## src/rtl/fifo_spi_tx.sv

```systemverilog
// FIFO drain stage: pops one word at a time and shifts it out MSB-first as an
// SPI mode-0 master, capturing MISO in full duplex.
module fifo_spi_tx #(
    parameter int FIFO_WIDTH = 16,
    parameter int CLK_DIV    = 2,
    parameter int GAP_CYCLES = 2
) (
    input  logic                  clk,
    input  logic                  rst_n,
    input  logic                  enable,
    input  logic                  fifo_empty,
    input  logic [FIFO_WIDTH-1:0] fifo_data_out,
    output logic                  fifo_rd_en,
    input  logic                  miso,
    output logic                  sclk,
    output logic                  mosi,
    output logic                  ss_n,
    output logic                  busy,
    output logic [FIFO_WIDTH-1:0] rx_data,
    output logic                  rx_valid,
    output logic [2:0]            dbg_state_o
);

    localparam int BIT_W = $clog2(FIFO_WIDTH + 1);
    localparam int DIV_W = (CLK_DIV > 1) ? $clog2(CLK_DIV) : 1;
    localparam int GAP_W = $clog2(GAP_CYCLES + 1);

    typedef enum logic [2:0] {
        ST_IDLE  = 3'd0,
        ST_READ  = 3'd1,
        ST_LOAD  = 3'd2,
        ST_SHIFT = 3'd3,
        ST_GAP   = 3'd4
    } state_t;

    state_t                  state_q;
    logic [FIFO_WIDTH-1:0]   tx_sr_q;
    logic [FIFO_WIDTH-1:0]   rx_sr_q;
    logic [FIFO_WIDTH-1:0]   rx_data_q;
    logic [BIT_W-1:0]        bit_cnt_q;
    logic [DIV_W-1:0]        div_cnt_q;
    logic [GAP_W-1:0]        gap_cnt_q;
    logic                    sclk_q;
    logic                    ss_n_q;
    logic                    busy_q;
    logic                    rd_en_q;
    logic                    rx_valid_q;
    logic                    div_tc;

    assign div_tc = (div_cnt_q == DIV_W'(CLK_DIV - 1));

    always_ff @(posedge clk or negedge rst_n) begin
        if (!rst_n) begin
            state_q    <= ST_IDLE;
            tx_sr_q    <= '0;
            rx_sr_q    <= '0;
            rx_data_q  <= '0;
            bit_cnt_q  <= '0;
            div_cnt_q  <= '0;
            gap_cnt_q  <= '0;
            sclk_q     <= 1'b0;
            ss_n_q     <= 1'b1;
            busy_q     <= 1'b0;
            rd_en_q    <= 1'b0;
            rx_valid_q <= 1'b0;
        end else begin
            rx_valid_q <= 1'b0;
            case (state_q)
                ST_IDLE: begin
                    if (enable && !fifo_empty) begin
                        state_q <= ST_READ;
                        rd_en_q <= 1'b1;
                        busy_q  <= 1'b1;
                    end
                end
                ST_READ: begin
                    state_q <= ST_LOAD;
                    rd_en_q <= 1'b0;
                end
                ST_LOAD: begin
                    tx_sr_q   <= fifo_data_out;
                    bit_cnt_q <= '0;
                    div_cnt_q <= '0;
                    ss_n_q    <= 1'b0;
                    state_q   <= ST_SHIFT;
                end
                ST_SHIFT: begin
                    if (div_tc) begin
                        div_cnt_q <= '0;
                        sclk_q    <= ~sclk_q;
                        if (!sclk_q) begin
                            // Rising edge: sample MISO while MOSI is stable.
                            rx_sr_q   <= {rx_sr_q[FIFO_WIDTH-2:0], miso};
                            bit_cnt_q <= bit_cnt_q + 1'b1;
                        end else if (bit_cnt_q == BIT_W'(FIFO_WIDTH)) begin
                            rx_data_q  <= rx_sr_q;
                            rx_valid_q <= 1'b1;
                            ss_n_q     <= 1'b1;
                            gap_cnt_q  <= '0;
                            state_q    <= ST_GAP;
                        end else begin
                            tx_sr_q <= {tx_sr_q[FIFO_WIDTH-2:0], 1'b0};
                        end
                    end else begin
                        div_cnt_q <= div_cnt_q + 1'b1;
                    end
                end
                ST_GAP: begin
                    if (gap_cnt_q == GAP_W'(GAP_CYCLES - 1)) begin
                        state_q <= ST_IDLE;
                        busy_q  <= 1'b0;
                    end else begin
                        gap_cnt_q <= gap_cnt_q + 1'b1;
                    end
                end
                default: begin
                    state_q <= ST_IDLE;
                    rd_en_q <= 1'b0;
                    ss_n_q  <= 1'b1;
                    sclk_q  <= 1'b0;
                    busy_q  <= 1'b0;
                end
            endcase
        end
    end

    assign fifo_rd_en  = rd_en_q;
    assign sclk        = sclk_q;
    assign mosi        = tx_sr_q[FIFO_WIDTH-1];
    assign ss_n        = ss_n_q;
    assign busy        = busy_q;
    assign rx_data     = rx_data_q;
    assign rx_valid    = rx_valid_q;
    assign dbg_state_o = state_q;

endmodule

```

## config.mk

```make
export PLATFORM = asap7
export DESIGN_NAME = fifo_spi_tx
export DESIGN_NICKNAME = d
export VERILOG_FILES = /design/src/rtl/fifo_spi_tx.sv
export SDC_FILE = /design/constraint.sdc
export NUM_CORES = 1
export LEC_CHECK = 0
export ABC_AREA = 1
export BUFFER_PORTS_ARGS = -buffer_cell BUFx3_ASAP7_75t_R
export CORE_MARGIN = 1
export CORE_UTILIZATION = 55
export CORNER = BC
export DETAILED_ROUTE_END_ITERATION = 12
export PLACE_DENSITY_LB_ADDON = 0.3
export SYNTH_ARGS = -nofsm -noshare
export SYNTH_HDL_FRONTEND = slang
export SYNTH_SLANG_ARGS = --single-unit
```

## constraint.sdc

```tcl
# times in ps, capacitances in fF
create_clock -name clk -period 320 [get_ports clk]
set_input_delay 32 -clock clk [delete_from_list [all_inputs] [get_ports clk]]
set_output_delay 32 -clock clk [all_outputs]
set_load 5 [all_outputs]
```

======== After elaboration in Yosys (flattened, before gate mapping) ========
Cells that the tools add are included.
word-level totals
  word-level logic and storage cells ...... 87
  output and inout bits ................... 25
  register bits after elaboration ......... 64
  bits of input ports ..................... 21
operators by class
  bitwise logic cells ..................... 5
  reductions and logical operators ........ 19
  multiplexer cells ....................... 34
  equal/unequal tests ..................... 14
  add/subtract/negate cells ............... 3
operators with widths
  operator                                                               number
  16-bit 2-to-1 mux                                                      3
  16-bit case mux with 2 select lines                                    1
  2-bit inequality test, second input constant                           8
  3-bit 2-to-1 mux                                                       5
  3-bit case mux with 5 select lines                                     1
  4-bit AND reduction                                                    3
  1-bit 2-to-1 mux                                                       11
  5-bit 2-to-1 mux                                                       2
  5-bit case mux with 2 select lines                                     1
  5-bit AND reduction                                                    2
  3-bit AND reduction                                                    3
  3-bit OR reduction                                                     3
  2-bit 2-to-1 mux                                                       4
  3-bit by 2-bit equality test with 1-bit output, second input constant  2
  1-bit case mux with 2 select lines                                     3
  1-bit case mux with 3 select lines                                     2
  5-bit by 1-bit adder with 5-bit output, second input constant          1
  5-bit equality test, second input constant                             1
  1-bit NOT                                                              5
  2-bit case mux with 2 select lines                                     1
  2-bit AND reduction                                                    2
  2-bit nonzero test                                                     2
  4-bit OR reduction                                                     1
  3-bit by 1-bit equality test with 1-bit output, second input constant  1
  7 further kinds                                                        7

======== Longest topological paths before layout ========
Gate-level depths: netlist of the first run.
  depth after elaboration ................. 5
  mapped depth ............................ 9
  depth with buffers taken out ............ 7

======== Worst setup path before layout of the first run ========
OpenSTA, ideal clock, no wires.
  path type ............................... register to register
  start ................................... register state_q[1], in the netlist dbg_state_o[1]
  end ..................................... register rx_sr_q[15]
  arrival time ............................ 183.0 ps
  cell stages (with the launch flop) ...... 9
  period minus slack after synthesis ...... 197.7 ps
  required time ........................... 305.4 ps
  slack ................................... 122.3 ps
  setup time .............................. 14.6 ps
  path buffers ............................ 1
  path through ............................ DFFASRHQNx1 INVx4 NAND2x2 NOR2x2 NAND2x2 INVx6 BUFx12f NOR2x1 AO21x2
on the way
  longest elaborated chain between the ends .. 2
RTL lines
  item                                            RTL line  text
  from (decl)                                     36        state_t state_q;
  from (signal assigned)                          54        state_q <= ST_IDLE;
  from (signal assigned)                          71        state_q <= ST_READ;
  from (signal assigned)                          77        state_q <= ST_LOAD;
  3-bit by 2-bit equality test with 1-bit output  68        case (state_q)
  3-bit AND reduction (no source line)            -
  to (signal assigned)                            93        rx_sr_q <= {rx_sr_q[FIFO_WIDTH-2:0], miso};
  to (decl)                                       38        logic [FIFO_WIDTH-1:0] rx_sr_q;
No other way between the ends.
A chain may end at the register's enable or synchronous reset.

======== Final worst setup path of the first run ========
  start ................................... register state_q[2], in the netlist dbg_state_o[2]
  end ..................................... register tx_sr_q[2]
on the way
  longest elaborated chain between the ends .. 3
  elaborated cells between the ends (all ways) .. 8
  classes of those cells .................. 5 x eq/ne; 1 x mux; 2 x reduce/logical
RTL lines
  item                                                                                 RTL line  text
  3-bit by 2-bit equality test with 1-bit output                                       68
  2-bit inequality test (no source line) / 2-bit nonzero test (equally long branches)  -
  4-bit AND reduction (no source line)                                                 -
  to (signal assigned)                                                                 81        tx_sr_q <= fifo_data_out;
  to (signal assigned)                                                                 102       tx_sr_q <= {tx_sr_q[FIFO_WIDTH-2:0], 1'b0};
  to (decl)                                                                            37        logic [FIFO_WIDTH-1:0] tx_sr_q;
Parallel ways exist; a longest one is shown, timed or not.

==> metrics.yaml, run 1 <==
placed_design:
  place_ws_ps: 73.3
  dp_hpwl_um: 556
  port_buffers: 45
  gp_congestion: 0.511
detailed_routing:
  via_per_inst: 6.07
  drt_iter0_drc: 112
  post_drt_wl_per_cell_um: 1.52
  vias: 3042
  wl_m2_um: 282
  drc: 0
  dr_wl_m4_um: 59
  m3WireLength_um: 375
  wirelength_um: 761
  dr.pass1.iters: 4
  ant_nets: 0
global_routing:
  globalRouteTotalUtil: 0.0811
  grt.overflow.total: 0
  grt_pass1_wl_um: 1320
  first_global_vias: 2995
  grt_max_degree: 65
floorplanning:
  die_w_um: 11.4
  die_y_um: 11.4
  ios: 46
  num_rows: 34
  start_util: 0.564
  coreArea_sq_um: 85.3
  dieArea_sq_um: 129
timing:
  final-hold-violation-count: 0
  fmax_ghz: 3.93
  worst_slew_pin_slew_ps: 158
  drv_slew: 0
  rsz0062_at_grt: "no"
  setup_violations: 0
  slew_headroom: 0.506
  min_period_ps: 254
  finalClockSkew_ps: 4.14
  fin_setup_tns_ps: 0
  final.period_utilization: 0.794
  setup_ws_ps: 65.9
logic_synthesis:
  yosys.area_share.simple: 0.167
  synthAdderAreaFrac: 0
  synth_comb_area_leader: "compound AO/OA/AOI/OAI gates"
  synth_compound_area_frac: 0.243
  ys.flop_type: "DFFASRHQNx1"
  yosys_warnings: 1
  yosysTopAreaCellShare: 0.504
  synthXorXnorAreaFrac: 0.00333
  netlist_instances: 317
  synth_top_area_cell: "DFFASRHQNx1"
  yosys.cell_types.count: 29
  synth_seq_cells: 64
  synth_area_per_cell_sq_um: 0.152
  netlist_area_sq_um: 48.1
  postSynth.asyncResetShare: 1.00
  ys_seq_area_frac: 0.504
  synth_area_leaders: "DFFASRHQNx1 50%, OAI21x1 17%, NAND2x1 7.6%"
layout:
  area_delta_synth_final_pct: 19.2
  antenna_cells: 0
  layout.nets: 449
  layout-drive-gt1-share: 0.192
  final_common_cell: "OAI21x1"
  final_cell_mix: "70 x OAI21x1, 64 x DFFASRHQNx1, 64 x TIEHIx1"
power:
  pwr_density_cell_mw_per_mm2: 20300
  switching_share: 0.472
  power.share.sequential: 0.349
  power_leakage_uw: 0.0258
  p_total_uw: 1170
  power_frac_comb: 0.460
  irDropWorstVdd_v: 0.00846
  internal_power_uw: 616
  p_switching_uw: 550
  power_frac_clock: 0.191
clocking:
  cts_max_level: 3
  cts_buffers: 9
  clock_path_buffers: 2
  clock_latency_ps: 46
  cts_resized: 0
  cts_root_buffer: "BUFx2"
  cts.sinks: 64
  cts_tree: "done"
  clk_pin_slew_ps: 26
worst_hold_path:
  min_path_type: "in2async"
flow_run:
  cap_violations: 0
critical_path:
  crit_fanout: 26
  worstPathArrival_ps: 285
  reg2reg_depth: 8
  end_kind: "flip-flop"
  worstSetupPathType: "reg2reg"
  cp.required_ps: 351
  cp_cell_sequence: "INVx4, NOR2x1, NAND2x2, BUFx3, NAND2x1, OAI21x1, NAND2x1, OAI21x1"
  slowest_delay_ps: 73
  worstSetupStartpointType: "flip-flop"
  slowest_stage: "DFFASRHQNx1"
outcome:
  run_status: "finished, final reports clean"
-- per-layer routing --
layer	vias to the layer above	part of all wire	track usage
M7	-	0	0
M1	1168	-	-
M4	42	0.078	0.0246
M3	135	0.49	0.155
M6	0	0	0
M2	1697	0.37	0.184
M5	0	0.058	0.0394
-- power by group through the flow --
stage	Clock [uW]	Sequential (uW)	Combinational (uW)
6_report	223	406	537
5_1_grt	234	412	566
4_1_cts	225	407	539
3_5_place_dp	0	415	538
3_3_place_gp	0	414	531
2_1_floorplan	0	406	494
-- registers in the layout, indices dropped and copies added, names as in the netlist --
register     count
div_cnt_q        1
tx_sr_q         16
rx_valid         1
rx_data         16
busy             1
bit_cnt_q        5
gap_cnt_q        2
sclk             1
ss_n             1
fifo_rd_en       1
rx_sr_q         16
dbg_state_o      3
-- cell type report --
| cell class | instances | area (sq um) |
|---|---|---|
| Sequential cell | 64 | 24.3 |
| Multi-Input combinational cell | 190 | 19.9 |
| Inverter | 49 | 2.33 |
| Fill cell | 465 | 27.9 |
| Clock inverter | 3 | 0.248 |
| Clock buffer | 13 | 1.43 |
| Tap cell | 68 | 1.98 |
| Tie cell | 64 | 2.80 |
| Timing Repair Buffer | 50 | 4.40 |
-- logic make-up after synthesis --
kind of cell,count (synthesis)
AOI/OAI and AO/OA,104
xor gates and xnor gates,1
buffers and inverters,62
DFF,64
other,1
and+or+nand+nor,85
-- per-stage QoR --
stage                     hold slack [ps]  cells   util  area (sq um)
after CTS                           0.543    500  0.672          57.3
after floorplan                      6.21    380      -          50.9
after global placement               37.5    483  0.652          55.5
after global routing                 1.86    501  0.673          57.4
after detailed placement             38.0    483  0.652          55.5
final                                3.26    501  0.673          57.4
-- Yosys cell counts, types with 2 or more instances --
cell type,n
NAND2x2,4
AND3x1,3
OR4x1,3
AOI211x1,3
BUFx4f,2
INVx1,45
AOI21x1,7
OA21x2,2
NAND2x1,42
AND2x2,3
BUFx6f,4
NOR2x1,26
OAI21x1,70
INVx4,2
BUFx3,3
DFFASRHQNx1,64
AO21x1,20
BUFx2,3
-- path summary, 6_finish.rpt --
check	from	end	slack, ps
worst max-delay path	dbg_state_o[2]	tx_sr_q[2]	66
worst min-delay path	rst_n	rx_data[7]	3
worst max register to register	dbg_state_o[2]	tx_sr_q[2]	66
worst min register to register	rx_sr_q[10]	rx_data[10]	35
max in group asynchronous	rst_n	ss_n	246
min in group clk	fifo_data_out[0]	tx_sr_q[0]	5
-- worst max-delay path: cells and delay by family, from the launching register on --
family,cells,cell delay [ps]
buffers and inverters,2,61
AOI/OAI and AO/OA,2,16
DFF,1,73
and+or+nand+nor,4,77
-- timing repair --
action | in CTS | in global routing
setup buffers | 0 | 0
hold endpoints to repair | 1 | 2
hold buffers | 1 | 1
Power figures use the tool's default switching activity.
==> run 2, diff against run 1 <==
--- a/config.mk
+++ b/config.mk
@@ -8,7 +8,7 @@
 export ABC_AREA = 1
 export BUFFER_PORTS_ARGS = -buffer_cell BUFx3_ASAP7_75t_R
 export CORE_MARGIN = 1
-export CORE_UTILIZATION = 55
+export CORE_UTILIZATION = 53
 export CORNER = BC
 export DETAILED_ROUTE_END_ITERATION = 12
 export PLACE_DENSITY_LB_ADDON = 0.3
==> constraint.sdc (replaced) <==
# times in ps, capacitances in fF
create_clock -name clk -period 230 [get_ports clk]
set_input_delay 23 -clock clk [delete_from_list [all_inputs] [get_ports clk]]
set_output_delay 23 -clock clk [all_outputs]
set_load 5 [all_outputs]
==> run 2 against run 1 <==
Compared with the run above: power is 40% higher; sequential cell count stayed put; via count is 2.7% higher; first-iteration DRC count is 50% lower; maximum frequency is 22% higher; wire length is 1.3% higher; clock skew is 0.25 ps higher; worst setup slack worse by 45 ps; cell count is 5.2% higher; critical path type unchanged; critical endpoint is now tx_sr_q[6].
==> metrics.yaml, run 2 (same netlist as run 1, synthesis figures left out) <==
clocking:
  clk_pin_slew_ps: 27  # was 26 ps
  cts_max_level: 3  # unchanged
  cts.sinks: 64  # unchanged
  cts_buffers: 9  # unchanged
  cts_tree: "done"  # unchanged
  post-cts-setup-buffer-count: 0  # unchanged
  cts_root_buffer: "BUFx2"  # unchanged
  clock_path_buffers: 2  # unchanged
  clock_latency_ps: 47  # was 46 ps
global_routing:
  grt.overflow.total: 0  # unchanged
  globalRouteTotalUtil: 0.0772  # was 0.0811
  first_global_vias: 3071  # was 2995
  grt_max_degree: 43  # was 65
  grt_pass1_wl_um: 1360  # was 1320 um
timing:
  final-hold-violation-count: 0  # unchanged
  fin_setup_tns_ps: 0  # unchanged
  fmax_ghz: 4.79  # was 3.93 GHz
  worst_slew_pin_slew_ps: 119  # was 158 ps
  slew_headroom: 0.629  # was 0.506
  finalClockSkew_ps: 4.38  # was 4.14 ps
  rsz0062_at_grt: "no"  # unchanged
  drv_slew: 0  # unchanged
  min_period_ps: 209  # was 254 ps
  final.period_utilization: 0.908  # was 0.794
  setup_violations: 0  # unchanged
detailed_routing:
  vias: 3124  # was 3042
  dr_wl_m4_um: 71  # was 59 um
  m3WireLength_um: 371  # was 375 um
  wl_m2_um: 290  # was 282 um
  ant_nets: 0  # unchanged
  dr.pass1.iters: 3  # was 4
  drc: 0  # unchanged
  wirelength_um: 771  # was 761 um
  via_per_inst: 5.93  # was 6.07
  post_drt_wl_per_cell_um: 1.46  # was 1.52 um
  drt_iter0_drc: 56  # was 112
layout:
  num-fill-cells: 458  # was 465
  fin_util: 0.684  # was 0.673
  layout.nets: 475  # was 449
  antenna_cells: 0  # unchanged
  final_common_cell: "OAI21x1"  # unchanged
  area_delta_synth_final_pct: 23.4  # was 19.2%
  layout-drive-gt1-share: 0.237  # was 0.192
  final_cell_mix: "70 x OAI21x1, 64 x DFFASRHQNx1, 64 x TIEHIx1"  # unchanged
critical_path:
  worstSetupStartpointType: "flip-flop"  # unchanged
  end_kind: "flip-flop"  # unchanged
  worstPathArrival_ps: 241  # was 285 ps
  reg2reg_depth: 7  # was 8
  worstSetupPathType: "reg2reg"  # unchanged
  crit_fanout: 13  # was 26
  cp.required_ps: 263  # was 351 ps
floorplanning:
  num_rows: 34  # unchanged
  die_w_um: 11.5  # was 11.4 um
  ios: 46  # unchanged
  coreArea_sq_um: 86.8  # was 85.3 sq um
  dieArea_sq_um: 133  # was 129 sq um
  die_y_um: 11.5  # was 11.4 um
  start_util: 0.555  # was 0.564
flow_run:
  cap_violations: 0  # unchanged
power:
  irDropWorstVdd_v: 0.00972  # was 0.00846 V
  power_leakage_uw: 0.0273  # was 0.0258 uW
  pwr_density_cell_mw_per_mm2: 27500  # was 20300 mW/mm^2
worst_hold_path:
  min_path_type: "in2async"  # unchanged
placed_design:
  gp_congestion: 0.522  # was 0.511
  dp_hpwl_um: 562  # was 556 um
  port_buffers: 45  # unchanged
outcome:
  run_status: "finished, final reports clean"  # unchanged
## run 2: cell type report
type / count / area, sq um / area share
clock buffer: 11 / 1.12 / 0.0189
clock inverter: 5 / 0.452 / 0.00761
inverter: 49 / 2.33 / 0.0393
multi-input combinational: 190 / 19.9 / 0.336
sequential: 64 / 24.3 / 0.409
tap: 68 / 1.98 / 0.0334
tie: 64 / 2.80 / 0.0472
timing repair buffer: 76 / 6.49 / 0.109
## run 2: worst max-delay path, stage by stage, from the launching register on
cell         delay [ps]
DFFASRHQNx1          65
INVx4                12
NOR2x1               22
NAND2x1              12
OAI21x1              34
BUFx6f               27
NAND2x1              10
OAI21x1               7
## run 2: worst paths after layout
kind / start / endpoint / slack [ps]
setup / recovery: dbg_state_o[2] / tx_sr_q[6] / 21
hold / removal: rst_n / dbg_state_o[0] / 4
setup reg to reg: dbg_state_o[2] / tx_sr_q[6] / 21
hold reg to reg: rx_sr_q[4] / rx_data[4] / 35
max in group asynchronous: rst_n / rx_data[14] / 159
min in group clk: enable / fifo_rd_en / 7
## run 2: per-layer routing
metal  part of all wire  track usage
M7                    0            0
M6                    0            0
M5                0.047       0.0315
M4                0.092       0.0227
M3                 0.48        0.151
M2                 0.38        0.176
## run 2: report_power, final
group	leakage [uW]	internal [uW]	switching, uW
sequential	0.00676	456	110
clock	0.00119	126	170
combinational	0.0194	269	504
total	0.0273	851	783
## run 2: what timing repair did
item,4_1_cts,5_1_grt
hold endpoints to repair,62,0
endpoints found under the setup margin,0,0
resized for setup,0,0
hold buffers,23,0
## run 2: per-stage QoR
step	instances	worst slack [ps]	total power [uW]	hold slack [ps]	instance area (sq um)
6_report	527	21.2	1630	4.02	59.4
5_1_grt	527	15.2	1690	5.16	59.4
4_1_cts	527	24.4	1640	6.79	59.4
3_5_place_dp	488	27.5	1340	37.9	56.1
3_3_place_gp	488	30.2	1330	37.6	56.1
2_1_floorplan	380	32.3	1250	-2.79	50.9
==> run 3, diff against run 2 <==
--- a/config.mk
+++ b/config.mk
@@ -5,7 +5,6 @@
 export SDC_FILE = /design/constraint.sdc
 export NUM_CORES = 1
 export LEC_CHECK = 0
-export ABC_AREA = 1
 export BUFFER_PORTS_ARGS = -buffer_cell BUFx3_ASAP7_75t_R
 export CORE_MARGIN = 1
 export CORE_UTILIZATION = 53
==> run 3 against run 2 <==
Compared with the run above: via count grew 7.7%; design area shrank 2.7%; core utilization shrank 1.8 points; critical path depth shrank 3; synthesized cell count grew 1.9%; clock skew shrank 0.43 ps; power grew 28%; critical endpoint is now tx_sr_q[8]; largest cell class unchanged; sequential share of layout area grew 1.1 points; wire length grew 11%.
==> metrics.yaml, run 3 <==
worst_hold_path:
  min_path_type: "in2reg"  # was in2async
floorplanning:
  coreArea_sq_um: 86.8  # unchanged
  start_util: 0.553  # was 0.555
  die_w_um: 11.5  # about the same
  ios: 46  # unchanged
  die_y_um: 11.5  # about the same
  num_rows: 34  # unchanged
  dieArea_sq_um: 133  # about the same
detailed_routing:
  drc: 0  # unchanged
  ant_nets: 0  # unchanged
  vias: 3365  # was 3124
  post_drt_wl_per_cell_um: 1.66  # was 1.46 um
  dr.pass1.iters: 4  # was 3
  wirelength_um: 852  # was 771 um
  via_per_inst: 6.55  # was 5.93
  drt_iter0_drc: 71  # was 56
logic_synthesis:
  yosysTopAreaCellShare: 0.506  # was 0.504
  synth_top_area_cell: "DFFASRHQNx1"  # unchanged
  synth_comb_area_leader: "compound AO/OA/AOI/OAI gates"  # unchanged
  netlist_area_sq_um: 48.0  # was 48.1 sq um
  synthAdderAreaFrac: 0  # unchanged
  yosys_warnings: 1  # unchanged
  synth_compound_area_frac: 0.255  # was 0.243
  ys_seq_area_frac: 0.506  # was 0.504
  postSynth.asyncResetShare: 1.00  # unchanged
  yosys.cell_types.count: 32  # was 29
  yosys.area_share.simple: 0.142  # was 0.167
  ys.flop_type: "DFFASRHQNx1"  # unchanged
  yosys-top-cells-count: "64 x DFFASRHQNx1, 43 x INVx1, 39 x AO21x1, 34 x OA21x2, 33 x AOI21x1"  # was 70 x OAI21x1, 64 x DFFASRHQNx1, 45 x INVx1, 42 x NAND2x1, 26 x NOR2x1
  synth_area_per_cell_sq_um: 0.149  # was 0.152 sq um
  netlist_instances: 323  # was 317
  synth_area_leaders: "DFFASRHQNx1 51%, AOI21x1 8.0%, OA21x2 7.2%"  # was DFFASRHQNx1 50%, OAI21x1 17%, NAND2x1 7.6%
  yosysMostFrequentCell: "DFFASRHQNx1"  # was OAI21x1
  synth_seq_cells: 64  # unchanged
  synthXorXnorAreaFrac: 0  # was 0.00333
clocking:
  cts_resized: 0  # unchanged
  clock_path_buffers: 2  # unchanged
  cts_max_level: 3  # unchanged
  cts_buffers: 9  # unchanged
  holdBufCountCts: 7  # was 23
  clock_latency_ps: 46  # was 47 ps
  clk_pin_slew_ps: 24  # was 27 ps
  cts_root_buffer: "BUFx2"  # unchanged
  cts.sinks: 64  # unchanged
  post-cts-setup-buffer-count: 0  # unchanged
  cts_tree: "done"  # unchanged
layout:
  antenna_cells: 0  # unchanged
  final_area_sq_um: 57.8  # was 59.4 sq um
  num-fill-cells: 467  # was 458
  layout-drive-gt1-share: 0.334  # was 0.237
  layout.nets: 462  # was 475
  area_delta_synth_final_pct: 20.4  # was 23.4%
  final_cell_mix: "64 x DFFASRHQNx1, 64 x TIEHIx1, 58 x BUFx3"  # was 70 x OAI21x1, 64 x DFFASRHQNx1, 64 x TIEHIx1
timing:
  rsz0062_at_grt: "no"  # unchanged
  setup_violations: 0  # unchanged
  finalClockSkew_ps: 3.96  # was 4.38 ps
  fmax_ghz: 4.50  # was 4.79 GHz
  final-hold-violation-count: 0  # unchanged
  setup_ws_ps: 7.56  # was 21.2 ps
  fin_setup_tns_ps: 0  # unchanged
  slew_headroom: 0.651  # was 0.629
  worst_slew_pin_slew_ps: 112  # was 119 ps
  drv_slew: 0  # unchanged
  final.period_utilization: 0.967  # was 0.908
  min_period_ps: 222  # was 209 ps
global_routing:
  grt_max_degree: 44  # was 43
  grt_pass1_wl_um: 1420  # was 1360 um
  first_global_vias: 3040  # was 3071
  grt.overflow.total: 0  # unchanged
  globalRouteTotalUtil: 0.0808  # was 0.0772
power:
  p_total_uw: 2090  # was 1630 uW
  irDropWorstVdd_v: 0.0107  # was 0.00972 V
  power_leakage_uw: 0.0300  # was 0.0273 uW
  pwr_density_cell_mw_per_mm2: 36300  # was 27500 mW/mm^2
critical_path:
  cp.required_ps: 262  # was 263 ps
  worstPathArrival_ps: 255  # was 241 ps
  crit_fanout: 27  # was 13
  end_kind: "flip-flop"  # unchanged
  worstSetupPathType: "reg2reg"  # unchanged
  worstSetupStartpointType: "flip-flop"  # unchanged
placed_design:
  place_ws_ps: 19.4  # was 27.5 ps
  place_area_sq_um: 55.3  # was 56.1 sq um
  dp_hpwl_um: 585  # was 562 um
  port_buffers: 45  # unchanged
  gp_congestion: 0.545  # was 0.522
outcome:
  run_status: "finished, final reports clean"  # unchanged
flow_run:
  cap_violations: 0  # unchanged
-- run 3: changes by cell type after synthesis, moves of 16 or more --
cell / change
OAI21x1: -64
AND4x1: +16
NAND2x1: -38
NOR2x1: -21
AO21x1: +19
AOI21x1: +26
OA21x2: +32
-- run 3: critical path, stage by stage, from the launching register on --
cell	delay, ps
DFFASRHQNx1	56
BUFx3	34
OA211x2	40
NAND2x1	41
OA21x2	29
-- run 3: cells by family (layout without fill, tap and decap cells) --
group / count (synthesis) / after routing
AOI/OAI and AO/OA: 118 / 118
buffers and inverters: 71 / 131
and+or+nand+nor: 69 / 69
DFF: 64 / 64
other: 1 / 64
-- run 3: path summary, 6_finish.rpt --
kind,from,endpoint,slack (ps),depth (start not counted)
setup / recovery,dbg_state_o[2],tx_sr_q[8],8,4
hold / removal,fifo_data_out[10],tx_sr_q[10],2,3
setup reg to reg,dbg_state_o[2],tx_sr_q[8],8,4
hold reg to reg,rx_sr_q[4],rx_data[4],39,1
max in group asynchronous,rst_n,busy,149,4
min in group asynchronous,rst_n,rx_sr_q[6],5,3
-- run 3: stage by stage --
stage,instances,hold slack (ps),util
after global routing,514,0.0294,0.666
final,514,1.51,0.666
after floorplan,386,-2.79,-
after detailed placement,487,37.8,0.637
after global placement,487,37.7,0.637
after CTS,510,1.33,0.662
-- run 3: power by group --
part           leakage (uW)  internal [uW]  switching, uW  total (uW)
Sequential          0.00742            637            133         770
Clock               0.00127            148            157         305
Combinational        0.0213            501            518        1020
Total                0.0300           1290            809        2090
-- run 3: cell type report --
class	instances	area (sq um)	area share
well taps	68	1.98	0.0343
clock inverters	3	0.262	0.00454
inverters	46	2.10	0.0364
flip-flops and latches	64	24.3	0.420
clock buffers	13	1.41	0.0245
repair buffers	69	5.88	0.102
multi-input cells	187	19.1	0.330
tie cells	64	2.80	0.0485
-- run 3: per-layer routing --
metal,wire length [um],track usage,vias to the layer above
M1,-,-,1260
M2,317,0.188,1856
M3,407,0.153,211
M4,88,0.0275,38
M5,39,0.0312,0
M6,0,0,0
M7,0,0,-
